`src/rtl/fifo_ctrl.sv`:
```
// FIFO pointer/flag controller driving an external 1-cycle-latency memory.
// Optional almost_full/almost_empty flags are built when ALMOST_FLAGS_EN is defined.
module fifo_ctrl #(
    parameter int DATA_BITS = 8,
    parameter int ADDR_BITS = 6,
    parameter int AF_TH     = (2 ** ADDR_BITS) - 4,
    parameter int AE_TH     = 4
) (
    input  logic                 clk,
    input  logic                 reset,
    input  logic                 push,
    input  logic                 pop,
    output logic                 write,
    output logic [ADDR_BITS-1:0] addr_write,
    output logic                 read,
    output logic [ADDR_BITS-1:0] addr_read,
    output logic                 data_valid,
    output logic                 full,
    output logic                 empty,
    output logic [ADDR_BITS:0]   count,
`ifdef ALMOST_FLAGS_EN
    output logic                 almost_full,
    output logic                 almost_empty,
`endif
    output logic                 overflow,
    output logic                 underflow
);

    localparam logic [1:0] S_EMPTY  = 2'd0;
    localparam logic [1:0] S_NORMAL = 2'd1;
    localparam logic [1:0] S_FULL   = 2'd2;

    localparam logic [ADDR_BITS:0] DEPTH_CNT = {1'b1, {ADDR_BITS{1'b0}}};

    logic [ADDR_BITS:0] wr_ptr_q, wr_ptr_d;
    logic [ADDR_BITS:0] rd_ptr_q, rd_ptr_d;
    logic [ADDR_BITS:0] count_d;
    logic [1:0]         state_q, state_d;
    logic               data_valid_q, data_valid_d;
    logic               overflow_q, overflow_d;
    logic               underflow_q, underflow_d;

    assign full       = (state_q == S_FULL);
    assign empty      = (state_q == S_EMPTY);
    assign count      = wr_ptr_q - rd_ptr_q;
    assign addr_write = wr_ptr_q[ADDR_BITS-1:0];
    assign addr_read  = rd_ptr_q[ADDR_BITS-1:0];
    assign data_valid = data_valid_q;
    assign overflow   = overflow_q;
    assign underflow  = underflow_q;

    // Acceptance uses only registered flags, so a pop never frees room for a same-cycle push.
    always_comb begin
        write        = push & ~full & ~reset;
        read         = pop & ~empty & ~reset;
        wr_ptr_d     = wr_ptr_q + {{ADDR_BITS{1'b0}}, write};
        rd_ptr_d     = rd_ptr_q + {{ADDR_BITS{1'b0}}, read};
        count_d      = wr_ptr_d - rd_ptr_d;
        data_valid_d = read;
        overflow_d   = push & full;
        underflow_d  = pop & empty;
        state_d      = state_q;
        case (state_q)
            S_EMPTY: begin
                if (write && !read) state_d = S_NORMAL;
            end
            S_NORMAL: begin
                if (count_d == '0)            state_d = S_EMPTY;
                else if (count_d == DEPTH_CNT) state_d = S_FULL;
            end
            S_FULL: begin
                if (read) state_d = S_NORMAL;
            end
            default: state_d = S_EMPTY;
        endcase
    end

    always_ff @(posedge clk) begin
        if (reset) begin
            wr_ptr_q     <= '0;
            rd_ptr_q     <= '0;
            state_q      <= S_EMPTY;
            data_valid_q <= 1'b0;
            overflow_q   <= 1'b0;
            underflow_q  <= 1'b0;
        end else begin
            wr_ptr_q     <= wr_ptr_d;
            rd_ptr_q     <= rd_ptr_d;
            state_q      <= state_d;
            data_valid_q <= data_valid_d;
            overflow_q   <= overflow_d;
            underflow_q  <= underflow_d;
        end
    end

`ifdef ALMOST_FLAGS_EN
    localparam logic [ADDR_BITS:0] AF_LVL = AF_TH[ADDR_BITS:0];
    localparam logic [ADDR_BITS:0] AE_LVL = AE_TH[ADDR_BITS:0];

    logic almost_full_q, almost_full_d;
    logic almost_empty_q, almost_empty_d;

    always_comb begin
        almost_full_d  = (count_d >= AF_LVL);
        almost_empty_d = (count_d <= AE_LVL);
    end

    always_ff @(posedge clk) begin
        if (reset) begin
            almost_full_q  <= 1'b0;
            almost_empty_q <= 1'b1;
        end else begin
            almost_full_q  <= almost_full_d;
            almost_empty_q <= almost_empty_d;
        end
    end

    assign almost_full  = almost_full_q;
    assign almost_empty = almost_empty_q;
`endif

endmodule

```
`config.mk`:
```
export PLATFORM = ihp-sg13g2
export DESIGN_NAME = fifo_ctrl
export DESIGN_NICKNAME = d
export VERILOG_FILES = /design/src/rtl/fifo_ctrl.sv
export SDC_FILE = /design/constraint.sdc
export NUM_CORES = 1
export LEC_CHECK = 0
export BUFFER_PORTS_ARGS = -buffer_cell sg13g2_buf_2
export CAP_MARGIN = 0
export CORE_AREA = 24 24 90 119
export DETAILED_ROUTE_END_ITERATION = 6
export DIE_AREA = 0 0 114 143
export PLACE_DENSITY = 0.76
export SETUP_SLACK_MARGIN = 0.02
export SYNTH_ARGS = -nofsm -noshare
export SYNTH_HDL_FRONTEND = slang
export SYNTH_SLANG_ARGS = --single-unit
```
`constraint.sdc`:
```
create_clock -name clk -period 1.6 [get_ports clk]
set_clock_uncertainty 0.1 [all_clocks]
set_input_delay 0.16 -clock clk [delete_from_list [all_inputs] [get_ports clk]]
set_output_delay 0.16 -clock clk [all_outputs]
set_load 0.01 [all_outputs]
```
==> metrics.md, run 1 <==
| Metric | Value |
|---|---|
| CTS buffer count | 5 |
| Well Taps | 0 |
| DPL Wire Length | between 4000 and 5000 um |
| H-tree depth | 2 |
| Clk root buf | buf_4 |
| Area Overhead vs Synth | 21.2% |
| Post-DRT Antenna Nets | 0 |
| Final core utilization | 53.1% |
| Nets | roughly 250 |
| Core area | between 5000 and 6000 um^2 |
| Most numerous cell on the critical path | a21oi_2 |
| Antenna fix cells | 0 |
| Worst path max stage delay | roughly 0.20 ns |
| Min-Delay Endpoint | state_q[1] |
| Reg2Reg Setup Slack | 0.09 ns |
| Max-cap violations | 0 |
| Area leader, netlist | dfrbpq_1 |
| WL/cell | 21.1 um |
| Hold_sp | reset |
| Placer Congestion | approximately 0.46 |
| Post-layout minimum cycle time | roughly 1.5 ns |
| Critical-path top delay cell | dfrbpq_2 |
| Synth Flop Type | dfrbpq_1 |
| Final period util | 94.9% |
| Register clock-pin slew on the reported worst setup and hold paths | around 0.050 ns |
| Total gr overflow | 0 |
| Die Ht | around 140 um |
| Clock tree buffer depth | 2 |
| Vias in the first global route | between 1000 and 1500 |
| Port Buf Inserts | 29 |
| Worst skew pair latency | ~0.19 ns |
| Pwr dens | 312 nW/um^2 |
| Reg2Reg Capture Point | state_q[1] |
| Die area | around 16000 um^2 |
| Crit. End Element | output port |
| Leakage Power | 182 nW |
| Sink Count | 19 |
| Relative slew slack | between 90 and 100% |
| Max IR drop VDD | about 2.7 mV |
| Syn Area/Cell | roughly 15 um^2 |
| WHS Path Cells | 3 |
| Slew Viols, Final | 0 |
| Rows | 24 |
| CP Cell Sequence | nand2b_2, a21oi_2, a21oi_2, a21oi_2, a221oi_1, nor3_2, buf_1, xnor2_1, buf_2 |
| Fin cells | roughly 240 |
| Number of cells on the critical path | 9 |
| Drt first pass iters | 4 |
| #FFs+latches synth | 19 |
| Largest net degree at the start of global routing | 9 |
| CP top delay family | compound AO/OA/AOI/OAI gates |
| Initial Util | between 40% and 50% |
| Cell variety after synth | 31 |
| GRT Util Overall | 4.59% |
| Detailed router's first-iteration violation count | 90 |
| Status | finished, final reports clean |
| Syn. warnings | 1 |
| Sequential cell area fraction in the yosys report | 35.6% |
| Share of cells above drive strength 1 | around a quarter |
| Cell area after synthesis | 2610 um^2 |
| Via-per-instance ratio | approximately 5.4 |
| RSZ-0062 raised after global routing | true |
| Critical Path AT | about 1.3 ns |
| Pwr Total | about 0.99 mW |
| CP max FO | 5 |
| Initial antenna violation count | 0 |
| Global-route wire length before repair | 8010 um |
| Slew at the pin closest to its max-slew limit | 0.223 ns |
| Worst Setup Path Type | reg -> out |
| Post-synth top area share | 35.6% |
| Reg2Reg Depth | 8 |
| Total wire length | around 5100 um |
| Synthesized instance count | 180 |
| Critical R2R Launch | rd_ptr_q[1] |
| Die Wd | 114 um |
| Synth area leaders | dfrbpq_1 (36%), xnor2_1 (8.9%), nor2_1 (7.5%), xor2_1 (7.2%), buf_1 (4.2%) |
| CP Launch Type | flip-flop |
| DR DRC count | 0 |
| Pins over their fanout limit | 0 |
| Worst hold slack | between 0.09 and 0.1 ns |
| Setup total negative slack | 0 ns |
| Vias | 1293 |
| Placed insts | roughly 230 |
| Fin. Hold Viols | 0 |
| Max Fclk | approximately 660 MHz |
| # IOs | 30 |
| WP buf/inv | 2 |
| Hold/Removal Path Class | in -> reg |
| TritonCTS clock tree | done |
| Hold Buf Count CTS | 0 |
| CP required | roughly 1.3 ns |
| Final Setup Violations | 0 |
==> sequential cells by signal, indices dropped and copies added, names as in the netlist <==
signal,flops
data_valid,1
overflow,1
rd_ptr_q,7
state_q,2
underflow,1
wr_ptr_q,7
==> synthesized netlist by cell type (2+ instances only) <==
library cell,count
or2_1,3
nand2_1,5
inv_1,6
a21o_1,2
nand2b_2,4
a21oi_1,8
o21ai_1,8
nand4_1,6
nand3_1,6
mux2_1,3
nor3_2,2
xnor2_1,16
nand3b_1,3
buf_1,15
nor3_1,6
dfrbpq_1,19
nor4_2,3
nor4_1,2
nand2b_1,5
buf_4,2
and2_1,3
buf_2,2
nor2b_1,4
nor2_1,27
nor2_2,2
xor2_1,13
==> power by group <==
| group | total [mW] | internal (mW) | switching (mW) |
|---|---|---|---|
| sequential | 0.660 | 0.655 | 0.00507 |
| combinational | 0.101 | 0.0458 | 0.0555 |
| clock | 0.227 | 0.117 | 0.111 |
| total | 0.989 | 0.818 | 0.171 |
==> layout make-up <==
| type | count | area, um^2 |
|---|---|---|
| clock buffers | 5 | 72.6 |
| clock inverters | 1 | 5.44 |
| fillers | 383 | 2800 |
| inverters | 7 | 39.9 |
| multi-input cells | 133 | 1490 |
| flip-flops and latches | 19 | 942 |
| tie cells | 19 | 138 |
| repair buffers | 57 | 475 |
==> worst reg2reg max path: stages (launching register included) <==
cell and delay, ns:
dfrbpq_2 0.23, nand2_1 0.15, nor4_2 0.24, xor2_1 0.15, nand3_1 0.09, nand4_1 0.06, nand3_1 0.10, nor4_2 0.13
a21o_1 0.14
==> repair_timing <==
action | 4_1_cts | 5_1_grt
pin swaps | 3 | 6
gates resized for setup | 5 | 9
endpoints found under the setup margin | 4 | 5
setup buffers | 2 | 6
==> worst max path at each step <==
stage                            end   startpoint  slack [ns]
final                       count[5]  wr_ptr_q[1]        0.08
after global placement    state_q[1]   state_q[0]        0.03
after global routing        count[6]  wr_ptr_q[1]       -0.04
after CTS                   count[6]  wr_ptr_q[1]        0.02
after detailed placement  state_q[1]   state_q[0]        0.01
after floorplan           state_q[1]   state_q[0]         0.1
==> cells in the final DEF, fill, tap and decap left out, types with 3 or more instances in the layout <==
master    instances
buf_2            30
nor2_1           27
buf_1            26
tiehi            19
xnor2_1          16
xor2_1           13
dfrbpq_1         13
o21ai_1           8
inv_1             7
nand2b_2          6
nand3_1           6
nand4_1           6
buf_4             6
dfrbpq_2          6
a21oi_1           5
nand2_1           5
nor3_1            5
nor2b_1           3
a21oi_2           3
nand2b_1          3
nor3_2            3
nor4_2            3
or2_1             3
and2_1            3
nand3b_1          3
mux2_1            3
==> per-stage QoR <==
stage / setup WS, ns / area, um^2
3_3_place_gp: 0.0264 / 2970
2_1_floorplan: 0.0986 / 2740
5_1_grt: -0.0363 / 3170
4_1_cts: 0.0173 / 3090
6_report: 0.0818 / 3170
3_5_place_dp: 0.0129 / 2970
==> cells by family (layout without fill, tap and decap cells) <==
kind of cell           count (synthesis)  after routing  synth area share (%)
other                                  1             19                 0.278
buffers and inverters                 27             70                  8.40
AND/OR/NAND/NOR                       82             82                  30.4
multiplexers                           3              3                  2.08
AO/OA/AOI/OAI                         19             19                  7.08
flip-flops                            19             19                  35.6
XOR/XNOR                              29             29                  16.1
==> routing by layer <==
metal	track usage, %	up-vias	wire length [um]
Metal1	-	703	-
Metal2	13.7	564	3110
Metal5	0	-	0
Metal3	5.68	26	1840
Metal4	0	0	122
No activity file was read; power rests on OpenSTA's default activity.
==> run 2, diff against run 1 <==
--- a/config.mk
+++ b/config.mk
@@ -10,6 +10,7 @@
 export CORE_AREA = 24 24 90 119
 export DETAILED_ROUTE_END_ITERATION = 6
 export DIE_AREA = 0 0 114 143
+export GPL_TIMING_DRIVEN = 0
 export PLACE_DENSITY = 0.76
 export SETUP_SLACK_MARGIN = 0.02
 export SYNTH_ARGS = -nofsm -noshare
==> metrics.md, run 2 (synthesis results as in run 1) <==
| Metric | Value |
|---|---|
| Status | finished, final reports clean (unchanged) |
| Reg2Reg Capture Point | state_q[1] (unchanged) |
| Setup total negative slack | 0 ns (unchanged) |
| DR DRC count | 0 (unchanged) |
| Total wire length | 5690 um (was 5080 um) |
| Port Buf Inserts | 28 (was 29) |
| Placer Congestion | 0.462 (was 0.463) |
| Slew at the pin closest to its max-slew limit | 0.201 ns (was 0.223 ns) |
| Reg2Reg Depth | 11 (was 8) |
| Post-layout minimum cycle time | 1.57 ns (was 1.52 ns) |
| CP required | 1.58 ns (was 1.34 ns) |
| Worst skew pair latency | 0.19 ns (about the same) |
| Final Setup Violations | 0 (unchanged) |
| Fin cells | 276 (was 241) |
| Reg2Reg Setup Slack | 0.03 ns (was 0.09 ns) |
| WHS Path Cells | 3 (unchanged) |
| Post-DRT Antenna Nets | 0 (unchanged) |
| Min-Delay Endpoint | state_q[1] (unchanged) |
| Largest net degree at the start of global routing | 9 (unchanged) |
| # IOs | 30 (unchanged) |
| Antenna fix cells | 0 (unchanged) |
| Clk root buf | buf_4 (unchanged) |
| CTS buffer count | 5 (unchanged) |
| Metal4 wire len | 191 um (was 122 um) |
| Hold_sp | reset (unchanged) |
| Vias | 1452 (was 1293) |
| TritonCTS clock tree | done (unchanged) |
| Final period util | 98.0% (was 94.9%) |
| Well Taps | 0 (unchanged) |
| Pins over their fanout limit | 0 (unchanged) |
| Die Wd | 114 um (unchanged) |
| Max Fclk | 638 MHz (was 659 MHz) |
| Placed Area | 3030 um^2 (was 2970 um^2) |
| Max-cap violations | 0 (unchanged) |
| Critical Path AT | 1.54 ns (was 1.26 ns) |
| Die Ht | 143 um (unchanged) |
| GRT Util Overall | 4.77% (was 4.59%) |
| Slew Viols, Final | 0 (unchanged) |
| Total gr overflow | 0 (unchanged) |
| Placed insts | 231 (was 227) |
| Hold/Removal Path Class | in -> reg (unchanged) |
| Commonest non-fill, non-tap cell in the layout | buf_1 (was buf_2) |
| Commonest cells after routing, fill and taps aside | buf_1 (54), buf_2 (31), nor2_1 (25) (was buf_2 (30), nor2_1 (27), buf_1 (26)) |
| CP max FO | 5 (unchanged) |
| Setup ws final | 0.0320 ns (was 0.0818 ns) |
| Metal2 Routed Length | 3460 um (was 3110 um) |
| Initial antenna violation count | 0 (unchanged) |
| Detailed router's first-iteration violation count | 133 (was 90) |
| Critical R2R Launch | wr_ptr_q[3] (was rd_ptr_q[1]) |
| Fin. Hold Viols | 0 (unchanged) |
| Drt first pass iters | 4 (unchanged) |
| Initial Util | 43.8% (unchanged) |
| Leakage Power | 167 nW (was 182 nW) |
| Design Area, Final | 3570 um^2 (was 3170 um^2) |
| Nets | 281 (was 246) |
| Biggest regs | rd_ptr_q: 7 flops, wr_ptr_q: 7 flops, state_q: 2 flops (unchanged) |
| Max IR drop VDD | 2.70 mV (was 2.66 mV) |
| Clock tree buffer depth | 2 (unchanged) |
| Vias in the first global route | 1391 (was 1275) |
| Pwr Total | 1.01 mW (was 0.989 mW) |
| Worst Setup Path Type | reg -> reg (was reg -> out) |
| RSZ-0062 raised after global routing | true (unchanged) |
| Share of cells above drive strength 1 | 27.2% (was 25.3%) |
| Worst hold slack | 0.0697 ns (was 0.0936 ns) |
| Sink Count | 19 (unchanged) |
| Register clock-pin slew on the reported worst setup and hold paths | 0.04 ns (was 0.05 ns) |
| Routed Metal3 length | 2040 um (was 1840 um) |
| H-tree depth | 2 (unchanged) |
| WL/cell | 20.6 um (was 21.1 um) |
| Die area | 16300 um^2 (unchanged) |
| Relative slew slack | 92.0% (was 91.1%) |
| CP Launch Type | flip-flop (unchanged) |
| Core area | 5970 um^2 (unchanged) |
| Rows | 24 (unchanged) |
| Via-per-instance ratio | 5.26 (was 5.37) |
| Pwr dens | 283 nW/um^2 (was 312 nW/um^2) |
| Final core utilization | 59.9% (was 53.1%) |
| Global-route wire length before repair | 8450 um (was 8010 um) |
| Area Overhead vs Synth | 36.7% (was 21.2%) |
| Setup WS pre-CTS | -0.251 ns (was 0.0129 ns) |
| DPL Wire Length | 3960 um (was 4040 um) |
| Crit. End Element | flip-flop (was output port) |
==> run 2: changes by cell type in the layout (fill, tap and decap cells not counted), moves of 2 or more <==
cell / change
buf_8: +5
nor2_1: -2
dfrbpq_1: -4
nor2_2: +2
dfrbpq_2: +4
buf_1: +28
inv_4: +2
==> run 2: critical path, cell delays in order (launching register included) <==
cell	delay, ns
dfrbpq_2	0.20
buf_8	0.08
buf_16	0.06
inv_4	0.03
or4_1	0.22
buf_8	0.09
xor2_1	0.09
nand3_1	0.12
nand4_1	0.07
nand3_1	0.11
nor4_2	0.15
a21o_1	0.14
==> run 2: what timing repair did <==
item,CTS,global route
hold buffers,1,0
gates resized for setup,24,15
setup buffers,19,23
pin swaps,11,14
hold endpoints to repair,3,0
endpoints found under the setup margin,6,6
==> run 2: power by group <==
part | switching [mW] | total, mW | internal (mW)
Combinational | 0.0615 | 0.117 | 0.0556
Clock | 0.115 | 0.232 | 0.117
Sequential | 0.00512 | 0.661 | 0.656
==> run 2: worst max path at each step <==
stage	from	to	slack, ns	cells after the start
after floorplan	state_q[0]	state_q[1]	0.1	10
after global placement	rd_ptr_q[0]	count[6]	-0.11	10
after detailed placement	rd_ptr_q[0]	count[6]	-0.25	11
after CTS	wr_ptr_q[0]	state_q[1]	0.02	10
after global routing	state_q[1]	state_q[1]	-0.03	10
final	wr_ptr_q[3]	state_q[1]	0.03	11
==> run 2: routing by layer <==
layer   up-vias  part of all wire, %  global-route usage (%)
Metal1      776                    -                       -
Metal2      640                   61                    13.9
Metal3       36                   36                    6.04
Metal4        0                  3.4                   0.147
Metal5        -                    0                       0
==> run 2: final cells by class <==
| class | instances | area, um^2 |
|---|---|---|
| clock inverter | 1 | 5.44 |
| tie | 19 | 138 |
| sequential | 19 | 949 |
| multi-input combinational | 133 | 1500 |
| buffer | 17 | 172 |
| timing repair buffer | 75 | 680 |
| clock buffer | 5 | 72.6 |
| fill | 351 | 2400 |
| inverter | 7 | 49.0 |
==> run 3, diff against run 2 <==
--- a/config.mk
+++ b/config.mk
@@ -12,6 +12,7 @@
 export DIE_AREA = 0 0 114 143
 export GPL_TIMING_DRIVEN = 0
 export PLACE_DENSITY = 0.76
+export REMOVE_ABC_BUFFERS = 1
 export SETUP_SLACK_MARGIN = 0.02
 export SYNTH_ARGS = -nofsm -noshare
 export SYNTH_HDL_FRONTEND = slang
==> metrics.md, run 3 (synthesis results as in run 1) <==
| Metric | Value |
|---|---|
| Vias | 1549 (was 1452) |
| Slew Viols, Final | 0 (unchanged) |
| Well Taps | 0 (unchanged) |
| Hold/Removal Path Class | in -> reg (unchanged) |
| Commonest cells after routing, fill and taps aside | buf_1 (59), buf_2 (31), nor2_1 (25) (was buf_1 (54), buf_2 (31), nor2_1 (25)) |
| TritonCTS clock tree | done (unchanged) |
| Critical-path top delay cell | or4_1 (unchanged) |
| Leakage Power | 166 nW (was 167 nW) |
| Max-cap violations | 0 (unchanged) |
| Area Overhead vs Synth | 41.0% (was 36.7%) |
| Hold_sp | pop (was reset) |
| WL/cell | 22.0 um (was 20.6 um) |
| Post-DRT Antenna Nets | 0 (unchanged) |
| Biggest regs | rd_ptr_q: 7 flops, wr_ptr_q: 7 flops, state_q: 2 flops (unchanged) |
| Rows | 24 (unchanged) |
| Worst path max stage delay | 0.26 ns (was 0.22 ns) |
| Clock tree buffer depth | 2 (unchanged) |
| Antenna fix cells | 0 (unchanged) |
| Worst Setup Path Type | reg -> reg (unchanged) |
| Pwr Total | 1.03 mW (was 1.01 mW) |
| # IOs | 30 (unchanged) |
| Sink Count | 19 (unchanged) |
| Final Setup Violations | 0 (unchanged) |
| Global-route wire length before repair | 8640 um (was 8450 um) |
| Die Wd | 114 um (unchanged) |
| Die area | 16300 um^2 (unchanged) |
| Placer Congestion | 0.478 (was 0.462) |
| Slew at the pin closest to its max-slew limit | 0.212 ns (was 0.201 ns) |
| GRT Util Overall | 4.87% (was 4.77%) |
| Vias in the first global route | 1307 (was 1391) |
| Largest net degree at the start of global routing | 9 (unchanged) |
| Status | finished, final reports clean (unchanged) |
| Design Area, Final | 3680 um^2 (was 3570 um^2) |
| Drt first pass iters | 4 (unchanged) |
| Crit. End Element | flip-flop (unchanged) |
| Reg2Reg Setup Slack | 0.004 ns (was 0.03 ns) |
| Core area | 5970 um^2 (unchanged) |
| WP buf/inv | 1 (was 4) |
| Share of cells above drive strength 1 | 27.8% (was 27.2%) |
| Relative slew slack | 91.5% (was 92.0%) |
| Metal4 wire len | 576 um (was 191 um) |
| Critical R2R Launch | state_q[0] (was wr_ptr_q[3]) |
| Via-per-instance ratio | 5.45 (was 5.26) |
| Commonest non-fill, non-tap cell in the layout | buf_1 (unchanged) |
| CTS buffer count | 5 (unchanged) |
| RSZ-0062 raised after global routing | true (unchanged) |
| Min-Delay Endpoint | state_q[1] (unchanged) |
| Pwr dens | 279 nW/um^2 (was 283 nW/um^2) |
| Reg2Reg Depth | 9 (was 11) |
| Worst skew pair latency | 0.19 ns (about the same) |
| Total wire length | 6260 um (was 5690 um) |
| Routed Metal3 length | 2160 um (was 2040 um) |
| Total gr overflow | 0 (unchanged) |
| Final period util | 99.7% (was 98.0%) |
| Critical Path AT | 1.57 ns (was 1.54 ns) |
| DPL Wire Length | 3790 um (was 3960 um) |
| CP Launch Type | flip-flop (unchanged) |
| Reg2Reg Capture Point | state_q[1] (unchanged) |
| Post-layout minimum cycle time | 1.60 ns (was 1.57 ns) |
| Placed Area | 2890 um^2 (was 3030 um^2) |
| CP top delay family | simple AND/OR/NAND/NOR gates (unchanged) |
| CP required | 1.58 ns (about the same) |
| Die Ht | 143 um (unchanged) |
| Max IR drop VDD | 1.71 mV (was 2.70 mV) |
| CP max FO | 5 (unchanged) |
| Pins over their fanout limit | 0 (unchanged) |
| Initial Util | 43.8% (unchanged) |
| Metal2 Routed Length | 3520 um (was 3460 um) |
| Port Buf Inserts | 29 (was 28) |
| Fin. Hold Viols | 0 (unchanged) |
| Nets | 289 (was 281) |
| Initial antenna violation count | 0 (unchanged) |
| DR DRC count | 0 (unchanged) |
| Max Fclk | 627 MHz (was 638 MHz) |
| Detailed router's first-iteration violation count | 136 (was 133) |
| CP Cell Sequence | nand2b_2, inv_4, or4_1, nor2_1, mux2_1, nand4_1, nand3_1, nor4_2, a21o_1 (was buf_8, buf_16, inv_4, or4_1, buf_8, xor2_1, nand3_1, nand4_1, nand3_1, nor4_2, a21o_1) |
| WHS Path Cells | 3 (unchanged) |
| Register clock-pin slew on the reported worst setup and hold paths | 0.04 ns (about the same) |
| Clk root buf | buf_4 (unchanged) |
| H-tree depth | 2 (unchanged) |
| Final core utilization | 61.7% (was 59.9%) |
run 3: changes by cell type in the layout (fill, tap and decap cells not counted):
cell     delta
buf_4       +2
inv_2       +1
buf_16      +1
a21oi_1     -1
buf_1       +5
a21oi_2     +1
inv_4       -1
run 3: repair_timing:
action / 4_1_cts / 5_1_grt
setup endpoints to repair: 6 / 6
pin swaps: 11 / 21
hold endpoints to repair: 0 / 2
gates resized for setup: 24 / 24
hold buffers: 0 / 1
cloned: 0 / 0
setup buffers: 26 / 40
run 3: layer usage:
| layer | up-vias | global-route usage [%] | share of wire, % |
|---|---|---|---|
| Metal5 | - | 0 | 0 |
| Metal4 | 0 | 0 | 9.2 |
| Metal3 | 86 | 5.89 | 34 |
| Metal2 | 670 | 14.7 | 56 |
| Metal1 | 793 | - | - |
run 3: power breakdown:
group | switching [mW] | internal (mW)
Sequential | 0.00499 | 0.656
Clock | 0.112 | 0.117
Combinational | 0.0671 | 0.0703
run 3: metrics by stage:
stage                     setup TNS (ns)  std cells  hold slack [ns]  setup WS (ns)
after floorplan                        0        178            0.116         0.0981
after global placement            -0.546        207            0.228         -0.191
after detailed placement           -1.41        216            0.206         -0.433
after CTS                        -0.0790        247           0.0126        -0.0324
after global routing              -0.202        284            0.109        -0.0959
final                                  0        284           0.0997        0.00419
run 3: area by class of cell:
| type | count | area [um^2] |
|---|---|---|
| clock buffers | 5 | 72.6 |
| clock inverters | 1 | 5.44 |
| fillers | 322 | 2280 |
| inverters | 7 | 45.4 |
| multi-input cells | 133 | 1510 |
| flip-flops and latches | 19 | 949 |
| tie cells | 19 | 138 |
| repair buffers | 100 | 963 |
run 3: how the worst max path moves through the flow:
stage	start	end	slack, ns	cells after the start
after floorplan	wr_ptr_q[3]	state_q[1]	0.1	8
after global placement	reset	state_q[1]	-0.19	9
after detailed placement	reset	state_q[1]	-0.43	11
after CTS	wr_ptr_q[0]	state_q[1]	-0.03	10
after global routing	state_q[0]	state_q[1]	-0.1	9
final	state_q[0]	state_q[1]	0.004	9
run 3: worst register-to-register path: cells and delay by family, from the launching register on:
family / cells / stage delay [ns]
buf+inv: 1 / 0.04
flops: 1 / 0.20
compound gates: 1 / 0.15
simple gates: 6 / 0.80
mux: 1 / 0.18
